## src/rtl/ahb_cmd_master.sv

```systemverilog
// ahb_cmd_master
//   AHB-Lite master fed by a valid/ready command stream. Commands are queued in
//   a small registered FIFO, then issued as single NONSEQ transfers through an
//   address-phase register and a data-phase register. Read data is returned on
//   a one-cycle rsp_valid pulse, in command order.
//
// Ports
//   hclk, hresetn            clock, async active-low reset
//   cmd_valid/ready          command handshake (ready = FIFO not full)
//   cmd_addr/write/wdata     command payload (wdata ignored for reads)
//   rsp_valid/rsp_rdata      read response pulse / data
//   busy                     FIFO non-empty or any phase register occupied
//   hselx/haddr/hwrite/htrans/hwdata   AHB master outputs
//   hready/hrdata            AHB slave inputs
module ahb_cmd_master #(
  parameter int addrWidth = 8,
  parameter int dataWidth = 32,
  parameter int cmdDepth  = 4
) (
  input  logic                 hclk,
  input  logic                 hresetn,
  input  logic                 cmd_valid,
  output logic                 cmd_ready,
  input  logic [addrWidth-1:0] cmd_addr,
  input  logic                 cmd_write,
  input  logic [dataWidth-1:0] cmd_wdata,
  output logic                 rsp_valid,
  output logic [dataWidth-1:0] rsp_rdata,
  output logic                 busy,
  output logic                 hselx,
  output logic [addrWidth-1:0] haddr,
  output logic                 hwrite,
  output logic [1:0]           htrans,
  output logic [dataWidth-1:0] hwdata,
  input  logic                 hready,
  input  logic [dataWidth-1:0] hrdata
);

  localparam int PW = $clog2(cmdDepth);

  typedef struct packed {
    logic [addrWidth-1:0] addr;
    logic                 write;
    logic [dataWidth-1:0] wdata;
  } cmd_t;

  // FIFO storage: no reset needed, validity is tracked by cnt_q
  cmd_t fifo_q [cmdDepth];

  logic [PW-1:0]        wr_ptr_q, wr_ptr_d, rd_ptr_q, rd_ptr_d;
  logic [PW:0]          cnt_q, cnt_d;
  logic                 ap_vld_q, ap_vld_d;
  cmd_t                 ap_q, ap_d;
  logic                 dp_vld_q, dp_vld_d;
  logic                 dp_write_q, dp_write_d;
  logic [dataWidth-1:0] dp_wdata_q, dp_wdata_d;
  logic                 rsp_valid_q, rsp_valid_d;
  logic [dataWidth-1:0] rsp_rdata_q, rsp_rdata_d;

  logic empty, full, push, pop, hazard;
  cmd_t head;

  always_comb begin
    empty  = (cnt_q == '0);
    full   = (cnt_q == (PW+1)'(cmdDepth));
    head   = fifo_q[rd_ptr_q];
    push   = cmd_valid && !full;
    // A read must not be sampled by the slave in the same edge that completes
    // a preceding write's data phase; one IDLE slot lets the write land first.
    hazard = ap_vld_q && ap_q.write && !head.write;
    pop    = hready && !empty && !hazard;

    wr_ptr_d    = wr_ptr_q + PW'(push);
    rd_ptr_d    = rd_ptr_q + PW'(pop);
    cnt_d       = cnt_q + (PW+1)'(push) - (PW+1)'(pop);
    ap_vld_d    = ap_vld_q;
    ap_d        = ap_q;
    dp_vld_d    = dp_vld_q;
    dp_write_d  = dp_write_q;
    dp_wdata_d  = dp_wdata_q;
    rsp_valid_d = 1'b0;
    rsp_rdata_d = rsp_rdata_q;

    if (hready) begin
      dp_vld_d   = ap_vld_q;
      dp_write_d = ap_q.write;
      dp_wdata_d = ap_q.wdata;
      ap_vld_d   = pop;
      // ap_q keeps the last issued command while IDLE so haddr/hwrite hold
      if (pop) ap_d = head;
      if (dp_vld_q && !dp_write_q) begin
        rsp_valid_d = 1'b1;
        rsp_rdata_d = hrdata;
      end
    end
  end

  always_ff @(posedge hclk) begin
    if (push) fifo_q[wr_ptr_q] <= '{addr: cmd_addr, write: cmd_write, wdata: cmd_wdata};
  end

  always_ff @(posedge hclk or negedge hresetn) begin
    if (!hresetn) begin
      wr_ptr_q    <= '0;
      rd_ptr_q    <= '0;
      cnt_q       <= '0;
      ap_vld_q    <= 1'b0;
      ap_q        <= '0;
      dp_vld_q    <= 1'b0;
      dp_write_q  <= 1'b0;
      dp_wdata_q  <= '0;
      rsp_valid_q <= 1'b0;
      rsp_rdata_q <= '0;
    end else begin
      wr_ptr_q    <= wr_ptr_d;
      rd_ptr_q    <= rd_ptr_d;
      cnt_q       <= cnt_d;
      ap_vld_q    <= ap_vld_d;
      ap_q        <= ap_d;
      dp_vld_q    <= dp_vld_d;
      dp_write_q  <= dp_write_d;
      dp_wdata_q  <= dp_wdata_d;
      rsp_valid_q <= rsp_valid_d;
      rsp_rdata_q <= rsp_rdata_d;
    end
  end

  assign cmd_ready = !full;
  assign busy      = !empty || ap_vld_q || dp_vld_q;
  assign hselx     = ap_vld_q;
  assign htrans    = ap_vld_q ? 2'b10 : 2'b00;
  assign haddr     = ap_q.addr;
  assign hwrite    = ap_q.write;
  assign hwdata    = (dp_vld_q && dp_write_q) ? dp_wdata_q : '0;
  assign rsp_valid = rsp_valid_q;
  assign rsp_rdata = rsp_rdata_q;

endmodule

```

## config.mk

```make
export PLATFORM = asap7
export DESIGN_NAME = ahb_cmd_master
export DESIGN_NICKNAME = d
export VERILOG_FILES = /design/src/rtl/ahb_cmd_master.sv
export SDC_FILE = /design/constraint.sdc
export NUM_CORES = 1
export LEC_CHECK = 0
export BUFFER_PORTS_ARGS = -buffer_cell BUFx2_ASAP7_75t_R
export CAP_MARGIN = 25
export CELL_PAD_IN_SITES_DETAIL_PLACEMENT = 0
export CELL_PAD_IN_SITES_GLOBAL_PLACEMENT = 1
export CORE_MARGIN = 3
export CORE_UTILIZATION = 51
export CORNER = BC
export CTS_CLUSTER_DIAMETER = 8
export DETAILED_ROUTE_END_ITERATION = 10
export PLACE_DENSITY = 0.82
export SLEW_MARGIN = 20
export SYNTH_ARGS = -nofsm -noshare
export SYNTH_HDL_FRONTEND = slang
export SYNTH_SLANG_ARGS = --single-unit
```

## constraint.sdc

```tcl
# times in ps, capacitances in fF
create_clock -name hclk -period 680 [get_ports hclk]
set_input_delay 136 -clock hclk [delete_from_list [all_inputs] [get_ports hclk]]
set_output_delay 136 -clock hclk [all_outputs]
set_load 3 [all_outputs]
```

==> impl_results.html, run 1 <==
<table>
<tr><th>Metric</th><th>Value</th></tr>
<tr><th colspan="2">Power</th></tr>
<tr><td>Leakage</td><td>108.5 nW</td></tr>
<tr><td>Peak ir drop on the vdd network</td><td>4.489 mV</td></tr>
<tr><td>Power per cell area</td><td>17360 nW/µm²</td></tr>
<tr><th colspan="2">CTS</th></tr>
<tr><td>Maximum root-to-sink buffer count</td><td>3</td></tr>
<tr><td>Total CTS buffers</td><td>34</td></tr>
<tr><td>CTS clock-pin slew for the worst setup and hold paths</td><td>12 ps</td></tr>
<tr><td>Post-CTS Repair Setup Buffers</td><td>0</td></tr>
<tr><td>Clock tree from TritonCTS</td><td>built</td></tr>
<tr><td>CTS H-Tree Depth</td><td>2</td></tr>
<tr><td>Root Driver</td><td>BUFx4_ASAP7_75t_R</td></tr>
<tr><td>Count of instances resized after the clock tree is built</td><td>0</td></tr>
<tr><td>Count of hold-fix buffers inserted at cts</td><td>0</td></tr>
<tr><td>Num Clock Sinks</td><td>280</td></tr>
<tr><td>Clock Latency Late Sink</td><td>70 ps</td></tr>
<tr><th colspan="2">Critical path</th></tr>
<tr><td>Critical Path Start Type</td><td>flip-flop</td></tr>
<tr><td>Worst reg2reg startpoint</td><td>rd_ptr_q[1]</td></tr>
<tr><td>Endpoint kind of the worst setup timing path</td><td>flip-flop</td></tr>
<tr><td>Setup CP Type</td><td>reg -&gt; reg</td></tr>
<tr><td>Worst Reg-to-Reg Cells</td><td>7</td></tr>
<tr><td>Worst R2R Setup Slack</td><td>262 ps</td></tr>
<tr><td>Reg-to-reg critical path endpoint</td><td>ap_q[6]</td></tr>
<tr><td>Maximum net fanout on the critical path</td><td>124</td></tr>
<tr><td>Data required time at the worst endpoint</td><td>733 ps</td></tr>
<tr><td>Data arrival, critical path</td><td>471 ps</td></tr>
<tr><td>Source of the critical timing path</td><td>rd_ptr_q[1]</td></tr>
<tr><th colspan="2">Synth</th></tr>
<tr><td>Sequential element share of the synthesized area</td><td>0.4913</td></tr>
<tr><td>Seq cells post-synth</td><td>280</td></tr>
<tr><td>Total of warnings raised by yosys</td><td>1</td></tr>
<tr><td>Library cells used by synthesis</td><td>32</td></tr>
<tr><td>Share of synthesized flip-flops with an asynchronous set or reset</td><td>0.4143</td></tr>
<tr><td>Synthesized area</td><td>186.8 µm²</td></tr>
<tr><td>Number of instances in the synthesized netlist</td><td>1322</td></tr>
<tr><td>Predominant post-synthesis flop cell</td><td>DFFHQNx1_ASAP7_75t_R</td></tr>
<tr><td>Post-synthesis average cell area</td><td>0.1413 µm²</td></tr>
<tr><th colspan="2">Timing</th></tr>
<tr><td>Post-route minimum period</td><td>417.8 ps</td></tr>
<tr><td>Max Slew Vio Count</td><td>0</td></tr>
<tr><td>Timing-limited maximum frequency</td><td>2394 MHz</td></tr>
<tr><td>Final Setup Violations</td><td>0</td></tr>
<tr><td>RSZ-0062 raised after global routing</td><td>no</td></tr>
<tr><td>Setup TNS</td><td>0 ps</td></tr>
<tr><td>Share of the cycle needed by the critical path after routing</td><td>0.6144</td></tr>
<tr><td>Worst relative slew slack</td><td>0.2098</td></tr>
<tr><td>Worst clock skew</td><td>5.497 ps</td></tr>
<tr><td>Transition time at the pin with the least slew margin</td><td>252.9 ps</td></tr>
<tr><td>Hold Fails Final Rpt</td><td>0</td></tr>
<tr><th colspan="2">Finish</th></tr>
<tr><td>Commonest non-fill, non-tap cell in the layout</td><td>NOR2x1_ASAP7_75t_R</td></tr>
<tr><td>Inserted Diodes</td><td>0</td></tr>
<tr><td>Cell area after layout</td><td>204.9 µm²</td></tr>
<tr><td>Finished Core Util</td><td>0.5769</td></tr>
<tr><td>Final-stage net count</td><td>1611</td></tr>
<tr><td>Area growth, synth to finish</td><td>9.661%</td></tr>
<tr><td>Fraction of final layout cells with drive strength greater than 1</td><td>0.3312</td></tr>
<tr><td>Final standard cell count with taps included and fillers excluded</td><td>1696</td></tr>
<tr><td>Highest-count cells in the layout ignoring fill and taps</td><td>NOR2x1_ASAP7_75t_R (231), DFFHQNx1_ASAP7_75t_R (164), BUFx2_ASAP7_75t_R (160), INVx1_ASAP7_75t_R (127), AO21x1_ASAP7_75t_R (121)</td></tr>
<tr><th colspan="2">Floorplan</th></tr>
<tr><td>Die width</td><td>25.14 µm</td></tr>
<tr><td>IO Pins</td><td>156</td></tr>
<tr><td>Height of the chip</td><td>25.14 µm</td></tr>
<tr><td>Placeable core region</td><td>355.1 µm²</td></tr>
<tr><td>Die area</td><td>632.0 µm²</td></tr>
<tr><td>Initial Utilization</td><td>0.5261</td></tr>
<tr><td>Number of placement rows</td><td>69</td></tr>
<tr><th colspan="2">Hold path</th></tr>
<tr><td>Worst Hold Class</td><td>reg -&gt; reg</td></tr>
<tr><td>Worst min-delay path endpoint</td><td>hwrite</td></tr>
<tr><td>Hold Path Stages</td><td>1</td></tr>
<tr><td>Start point of the worst min-delay path</td><td>hwrite</td></tr>
<tr><th colspan="2">Global routing</th></tr>
<tr><td>Overall global routing resource usage</td><td>0.06613</td></tr>
<tr><td>Number of global-route vias before repair</td><td>10018</td></tr>
<tr><td>Pin count of the biggest net entering global routing</td><td>125</td></tr>
<tr><td>Remaining Overflow, GRT</td><td>0</td></tr>
<tr><td>First-pass GRT wire length</td><td>5518 µm</td></tr>
<tr><th colspan="2">Detailed routing</th></tr>
<tr><td>Detailed-router iteration count before antenna repair</td><td>4</td></tr>
<tr><td>Vias after detailed routing</td><td>11323</td></tr>
<tr><td>Post-detailed-route via-to-cell ratio</td><td>6.676</td></tr>
<tr><td>M4 WL post-DR</td><td>351 µm</td></tr>
<tr><td>Routed M2 length</td><td>1495 µm</td></tr>
<tr><td>Remaining antenna violation count after routing</td><td>0</td></tr>
<tr><td>Wire length on M3</td><td>1520 µm</td></tr>
<tr><td>DRC Markers</td><td>0</td></tr>
<tr><td>DR iter-0 viols</td><td>252</td></tr>
<tr><td>Final wirelength</td><td>3602 µm</td></tr>
<tr><td>Routed wire per std cell</td><td>2.124 µm</td></tr>
<tr><th colspan="2">Place</th></tr>
<tr><td>Number of port buffers</td><td>154</td></tr>
<tr><td>Cell count after placement</td><td>1634</td></tr>
<tr><td>Weighted congestion reported at the end of routability-driven placement</td><td>0.5540</td></tr>
<tr><td>Detailed placement HPWL</td><td>2425 µm</td></tr>
<tr><td>Post-detailed-placement cell area</td><td>195.8 µm²</td></tr>
<tr><th colspan="2">Outcome</th></tr>
<tr><td>Status</td><td>finished clean</td></tr>
<tr><th colspan="2">Run</th></tr>
<tr><td>Max-capacitance violation count</td><td>0</td></tr>
</table>
[cell type report]
cell class | instances | area [µm²]
clock buffer | 55 | 8.369
clock inverter | 6 | 0.3499
fill | 1962 | 150.2
inverter | 125 | 5.482
multi-input combinational | 811 | 77.27
sequential | 280 | 91.80
tap | 138 | 4.024
tie | 117 | 5.118
timing repair buffer | 164 | 12.47
[state kept, by name, indices dropped and copies added (netlist names)]
register	count
ap_q	32
cnt_q	3
dp_vld_q	1
dp_wdata_q	32
dp_write_q	1
fifo_q	164
haddr	8
hselx	1
hwrite	1
rd_ptr_q	2
rsp_rdata	32
rsp_valid	1
wr_ptr_q	2
[power by group]
part	leakage, nW	total [mW]	switching, mW	internal (mW)
registers	39.4	1.42	0.250	1.17
clock network	7.26	0.530	0.222	0.308
logic	61.9	1.61	0.748	0.860
[worst max-delay path, cell delays in order, from the launching register on]
cell	delay (ps)
DFFASRHQNx1_ASAP7_75t_R	43
BUFx6f_ASAP7_75t_R	28
AND2x2_ASAP7_75t_R	46
AO21x1_ASAP7_75t_R	18
AO221x2_ASAP7_75t_R	47
BUFx3_ASAP7_75t_R	54
NAND2x1_ASAP7_75t_R	29
OA21x2_ASAP7_75t_R	19
[layer usage]
| layer | GRT usage | share of wire | vias to the layer above |
|---|---|---|---|
| M1 | - | - | 4513 |
| M2 | 0.1569 | 0.42 | 6118 |
| M3 | 0.1160 | 0.42 | 530 |
| M4 | 0.02621 | 0.097 | 160 |
| M5 | 0.02694 | 0.065 | 2 |
| M6 | 0 | 0 | 0 |
| M7 | 0 | 0 | - |
[cells in the mapped netlist (20+ instances only)]
cell,count,share of area
INVx1_ASAP7_75t_R,125,0.029
AO21x2_ASAP7_75t_R,117,0.064
NOR2x1_ASAP7_75t_R,231,0.11
AO21x1_ASAP7_75t_R,121,0.057
OA211x2_ASAP7_75t_R,40,0.025
OR2x2_ASAP7_75t_R,44,0.021
NAND2x1_ASAP7_75t_R,116,0.054
OAI21x1_ASAP7_75t_R,41,0.026
OA21x2_ASAP7_75t_R,77,0.042
BUFx3_ASAP7_75t_R,26,0.012
DFFASRHQNx1_ASAP7_75t_R,116,0.24
BUFx2_ASAP7_75t_R,51,0.020
DFFHQNx1_ASAP7_75t_R,164,0.26
BUFx12f_ASAP7_75t_R,20,0.028
[worst max path at each step]
stage	endpoint	slack, ps
final	ap_q[6]	262
after global routing	ap_q[16]	270
after CTS	hwdata[6]	305
after detailed placement	rd_ptr_q[1]	280
after global placement	rd_ptr_q[1]	283
after floorplan	cnt_q[2]	374
[metrics by stage]
stage | hold WS [ps] | power, mW | worst slack (ps)
global placement | 44.87 | 3.027 | 283.1
global route | 47.11 | 3.683 | 270.4
floorplan | 42.71 | 2.879 | 374.1
detailed placement | 44.98 | 3.039 | 280.0
finish | 45.32 | 3.557 | 262.2
CTS | 45.31 | 3.564 | 304.8
[logic make-up after synthesis]
group           after synthesis  share of synthesized area
simple gates                404                     0.1909
fa+ha+maj                     1                   0.001093
buf+inv                     229                    0.09474
flops                       280                     0.4913
xor+xnor                      7                   0.006087
compound gates              399                     0.2154
other cells                   2                  0.0004682
Power figures use the tool's default switching activity.
==> run 2: changes to the inputs <==
- ABC_AREA: default -> 1
- CORE_UTILIZATION: 51 -> 43
- PLACE_DENSITY: 0.82 -> 0.74
- clock period: 680 -> 370 ps (I/O delays scaled with it)
==> run 2 against run 1 <==
Compared with the run above: setup slack worse by 220 ps; non-clock buffer count is 13 higher; clock skew is 1.1 ps lower; synthesized area is 3.9% lower; wire length is 4.2% higher; critical path depth is 4 lower; clock power is 81% higher; combinational power is 68% higher.
==> impl_results.html, run 2 <==
<table>
<tr><th>Metric</th><th>Value</th></tr>
<tr><th colspan="2">Synth</th></tr>
<tr><td>Share of Yosys cell area claimed by the top area cell type</td><td>0.2665 (was 0.2560)</td></tr>
<tr><td>Share of synthesized flip-flops with an asynchronous set or reset</td><td>0.4143 (unchanged)</td></tr>
<tr><td>Most instantiated cells after synthesis</td><td>AO21x1_ASAP7_75t_R (348), NOR2x1_ASAP7_75t_R (190), DFFHQNx1_ASAP7_75t_R (164) (was NOR2x1_ASAP7_75t_R (231), DFFHQNx1_ASAP7_75t_R (164), INVx1_ASAP7_75t_R (125))</td></tr>
<tr><td>Sequential element share of the synthesized area</td><td>0.5115 (was 0.4913)</td></tr>
<tr><td>Most used standard cell by instance count after synthesis</td><td>AO21x1_ASAP7_75t_R (was NOR2x1_ASAP7_75t_R)</td></tr>
<tr><td>Library cells used by synthesis</td><td>26 (was 32)</td></tr>
<tr><td>Number of instances in the synthesized netlist</td><td>1292 (was 1322)</td></tr>
<tr><td>Post-synthesis average cell area</td><td>0.1389 µm² (was 0.1413 µm²)</td></tr>
<tr><td>Total of warnings raised by yosys</td><td>1 (unchanged)</td></tr>
<tr><td>Leading post-synthesis cells by cell area</td><td>DFFHQNx1_ASAP7_75t_R (27%), DFFASRHQNx1_ASAP7_75t_R (25%), AO21x1_ASAP7_75t_R (17%) (was DFFHQNx1_ASAP7_75t_R (26%), DFFASRHQNx1_ASAP7_75t_R (24%), NOR2x1_ASAP7_75t_R (11%))</td></tr>
<tr><td>Cell type with the largest total area after synthesis</td><td>DFFHQNx1_ASAP7_75t_R (unchanged)</td></tr>
<tr><td>Predominant post-synthesis flop cell</td><td>DFFHQNx1_ASAP7_75t_R (unchanged)</td></tr>
<tr><td>Seq cells post-synth</td><td>280 (unchanged)</td></tr>
<tr><td>Synthesized area</td><td>179.5 µm² (was 186.8 µm²)</td></tr>
<tr><th colspan="2">Detailed routing</th></tr>
<tr><td>Remaining antenna violation count after routing</td><td>0 (unchanged)</td></tr>
<tr><td>Top routing layer used</td><td>M5</td></tr>
<tr><td>DRC Markers</td><td>0 (unchanged)</td></tr>
<tr><td>M4 WL post-DR</td><td>372 µm (was 351 µm)</td></tr>
<tr><td>Post-detailed-route via-to-cell ratio</td><td>6.674 (was 6.676)</td></tr>
<tr><td>Wire length on M3</td><td>1567 µm (was 1520 µm)</td></tr>
<tr><td>Routed M2 length</td><td>1646 µm (was 1495 µm)</td></tr>
<tr><td>DR iter-0 viols</td><td>233 (was 252)</td></tr>
<tr><td>Vias after detailed routing</td><td>11299 (was 11323)</td></tr>
<tr><td>Routed wire per std cell</td><td>2.218 µm (was 2.124 µm)</td></tr>
<tr><td>Detailed-router iteration count before antenna repair</td><td>4 (unchanged)</td></tr>
<tr><td>Final wirelength</td><td>3755 µm (was 3602 µm)</td></tr>
<tr><th colspan="2">Critical path</th></tr>
<tr><td>Data required time at the worst endpoint</td><td>296 ps (was 733 ps)</td></tr>
<tr><td>Critical Path Start Type</td><td>flip-flop (unchanged)</td></tr>
<tr><td>Setup CP Type</td><td>reg -&gt; out (was reg -&gt; reg)</td></tr>
<tr><td>Maximum net fanout on the critical path</td><td>35 (was 124)</td></tr>
<tr><td>Endpoint kind of the worst setup timing path</td><td>primary output (was flip-flop)</td></tr>
<tr><td>Data arrival, critical path</td><td>249 ps (was 471 ps)</td></tr>
<tr><th colspan="2">Power</th></tr>
<tr><td>Internal power of the cells</td><td>3.954 mW (was 2.337 mW)</td></tr>
<tr><td>Power per cell area</td><td>30580 nW/µm² (was 17360 nW/µm²)</td></tr>
<tr><td>Part of the total power dissipated in combinational logic</td><td>0.436 (was 0.452)</td></tr>
<tr><td>Peak ir drop on the vdd network</td><td>7.499 mV (was 4.489 mV)</td></tr>
<tr><td>Leakage</td><td>102.0 nW (was 108.5 nW)</td></tr>
<tr><td>Switching share of power</td><td>0.3636 (was 0.3429)</td></tr>
<tr><td>Clk network pwr share</td><td>0.154 (was 0.149)</td></tr>
<tr><td>Switching pwr</td><td>2.259 mW (was 1.220 mW)</td></tr>
<tr><td>Share of total power in sequential cells</td><td>0.409 (was 0.399)</td></tr>
<tr><th colspan="2">Finish</th></tr>
<tr><td>Final standard cell count with taps included and fillers excluded</td><td>1693 (was 1696)</td></tr>
<tr><td>Final-stage net count</td><td>1597 (was 1611)</td></tr>
<tr><td>Fraction of final layout cells with drive strength greater than 1</td><td>0.1715 (was 0.3312)</td></tr>
<tr><td>Fillers</td><td>2170 (was 1962)</td></tr>
<tr><td>Commonest non-fill, non-tap cell in the layout</td><td>AO21x1_ASAP7_75t_R (was NOR2x1_ASAP7_75t_R)</td></tr>
<tr><td>Inserted Diodes</td><td>0 (unchanged)</td></tr>
<tr><td>Number of flip-flops under the largest register name</td><td>164 (unchanged)</td></tr>
<tr><td>Top reg by flops</td><td>fifo_q (unchanged)</td></tr>
<tr><td>Highest-count cells in the layout ignoring fill and taps</td><td>AO21x1_ASAP7_75t_R (348), NOR2x1_ASAP7_75t_R (190), BUFx2_ASAP7_75t_R (169), DFFHQNx1_ASAP7_75t_R (164), NAND2x1_ASAP7_75t_R (130) (was NOR2x1_ASAP7_75t_R (231), DFFHQNx1_ASAP7_75t_R (164), BUFx2_ASAP7_75t_R (160), INVx1_ASAP7_75t_R (127), AO21x1_ASAP7_75t_R (121))</td></tr>
<tr><td>Area growth, synth to finish</td><td>13.20% (was 9.661%)</td></tr>
<tr><th colspan="2">Timing</th></tr>
<tr><td>Max Slew Vio Count</td><td>0 (unchanged)</td></tr>
<tr><td>Final Setup Violations</td><td>0 (unchanged)</td></tr>
<tr><td>Setup TNS</td><td>0 ps (unchanged)</td></tr>
<tr><td>RSZ-0062 raised after global routing</td><td>no (unchanged)</td></tr>
<tr><td>Post-route minimum period</td><td>322.9 ps</td></tr>
<tr><td>Transition time at the pin with the least slew margin</td><td>184.8 ps (was 252.9 ps)</td></tr>
<tr><td>Timing-limited maximum frequency</td><td>3097 MHz</td></tr>
<tr><td>Hold Fails Final Rpt</td><td>0 (unchanged)</td></tr>
<tr><td>Worst relative slew slack</td><td>0.4224 (was 0.2098)</td></tr>
<tr><td>Worst clock skew</td><td>4.368 ps (was 5.497 ps)</td></tr>
<tr><td>Share of the cycle needed by the critical path after routing</td><td>0.8726</td></tr>
<tr><th colspan="2">CTS</th></tr>
<tr><td>Clock Latency Late Sink</td><td>71 ps (was 70 ps)</td></tr>
<tr><td>Num Clock Sinks</td><td>280 (unchanged)</td></tr>
<tr><td>Root Driver</td><td>BUFx4_ASAP7_75t_R (unchanged)</td></tr>
<tr><td>Total CTS buffers</td><td>34 (unchanged)</td></tr>
<tr><td>Count of instances resized after the clock tree is built</td><td>0 (unchanged)</td></tr>
<tr><td>Count of hold-fix buffers inserted at cts</td><td>0 (unchanged)</td></tr>
<tr><td>CTS clock-pin slew for the worst setup and hold paths</td><td>11 ps (was 12 ps)</td></tr>
<tr><td>Maximum root-to-sink buffer count</td><td>3 (unchanged)</td></tr>
<tr><td>Post-CTS Repair Setup Buffers</td><td>0 (unchanged)</td></tr>
<tr><td>Clock tree from TritonCTS</td><td>built (unchanged)</td></tr>
<tr><td>CTS H-Tree Depth</td><td>2 (unchanged)</td></tr>
<tr><th colspan="2">Place</th></tr>
<tr><td>Number of port buffers</td><td>154 (unchanged)</td></tr>
<tr><td>Cell count after placement</td><td>1631 (was 1634)</td></tr>
<tr><td>Weighted congestion reported at the end of routability-driven placement</td><td>0.5241 (was 0.5540)</td></tr>
<tr><td>Detailed placement HPWL</td><td>2654 µm (was 2425 µm)</td></tr>
<tr><th colspan="2">Floorplan</th></tr>
<tr><td>Initial Utilization</td><td>0.4412 (was 0.5261)</td></tr>
<tr><td>IO Pins</td><td>156 (unchanged)</td></tr>
<tr><td>Number of placement rows</td><td>74 (was 69)</td></tr>
<tr><td>Placeable core region</td><td>406.8 µm² (was 355.1 µm²)</td></tr>
<tr><td>Height of the chip</td><td>26.43 µm (was 25.14 µm)</td></tr>
<tr><td>Die area</td><td>698.4 µm² (was 632.0 µm²)</td></tr>
<tr><td>Die width</td><td>26.43 µm (was 25.14 µm)</td></tr>
<tr><th colspan="2">Hold path</th></tr>
<tr><td>Worst Hold Class</td><td>in -&gt; async (was reg -&gt; reg)</td></tr>
<tr><th colspan="2">Global routing</th></tr>
<tr><td>First-pass GRT wire length</td><td>5740 µm (was 5518 µm)</td></tr>
<tr><td>Overall global routing resource usage</td><td>0.06302 (was 0.06613)</td></tr>
<tr><td>Pin count of the biggest net entering global routing</td><td>67 (was 125)</td></tr>
<tr><td>Remaining Overflow, GRT</td><td>0 (unchanged)</td></tr>
<tr><td>Number of global-route vias before repair</td><td>10135 (was 10018)</td></tr>
<tr><th colspan="2">Run</th></tr>
<tr><td>Max-capacitance violation count</td><td>0 (unchanged)</td></tr>
<tr><th colspan="2">Outcome</th></tr>
<tr><td>Status</td><td>finished clean (unchanged)</td></tr>
</table>
[run 2: changes by cell type after synthesis, sizes merged, moves of 3 or more]
cell and delta:
XOR2 +5, OA211 -40, OAI21 +47, AOI21 +4
NOR2 -37, AO21 +110, BUF -3, NAND2 +17
OR2 -43, INV -35, AND3 +26, OA21 -74
XNOR2 -6
[run 2: logic make-up (layout without fill, tap and decap cells)]
group,Yosys count,count (layout),share of synthesized area
buf+inv,191,329,0.06670
xor+xnor,6,6,0.005362
other cells,2,117,0.0004875
simple gates,368,368,0.1830
flops,280,280,0.5115
fa+ha+maj,1,1,0.001137
compound gates,444,444,0.2318
[run 2: power by group through the flow]
stage	clock [mW]	combinational (mW)	sequential (mW)
final	0.959	2.71	2.54
after global routing	1.01	2.86	2.58
after CTS	0.972	2.73	2.55
after detailed placement	0	2.73	2.58
after global placement	0	2.71	2.58
after floorplan	0	2.40	2.53
[run 2: area by class of cell]
type | count | area (µm²) | area share
tie cells | 117 | 5.118 | 0.02519
clock buffers | 60 | 8.384 | 0.04127
inverters | 90 | 4.010 | 0.01974
well taps | 148 | 4.316 | 0.02124
multi-input cells | 819 | 75.67 | 0.3725
flip-flops and latches | 280 | 91.80 | 0.4519
clock inverters | 2 | 0.1895 | 0.0009330
repair buffers | 177 | 13.66 | 0.06725
[run 2: final timing paths]
check                           depth (start not counted)       endpoint          start  slack (ps)
max in group asynchronous                               2        ap_q[6]        hresetn         263
min in group hclk                                       2  rsp_rdata[30]     hrdata[30]          16
worst max register to register                          8       ap_q[10]    rd_ptr_q[1]          79
worst min-delay path                                    1  dp_wdata_q[7]        hresetn           6
worst max-delay path                                    3     hwdata[10]       dp_vld_q          47
worst min register to register                          1  fifo_q[3][17]  fifo_q[3][17]          34
[run 2: critical path, stage by stage (launching register included)]
cell and delay [ps]:
DFFASRHQNx1_ASAP7_75t_R 38, INVx1_ASAP7_75t_R 74, AND3x1_ASAP7_75t_R 34, BUFx2_ASAP7_75t_R 18
[run 2: routing by layer]
metal | vias up | GRT usage
M3 | 445 | 0.1091
M1 | 4524 | -
M4 | 126 | 0.02933
M6 | 0 | 0
M2 | 6204 | 0.1540
M7 | - | 0
M5 | 0 | 0.01836
[run 2: per-stage QoR]
step	total power [mW]	instance area, µm²	hold WS [ps]	util	worst slack (ps)
finish	6.213	203.1	6.221	0.4994	47.13
floorplan	4.928	184.5	33.39	-	139.6
global route	6.452	203.1	3.033	0.4994	35.67
detailed placement	5.307	194.6	34.40	0.4784	94.04
global placement	5.281	194.6	34.12	0.4784	95.29
CTS	6.254	203.1	8.767	0.4994	46.04
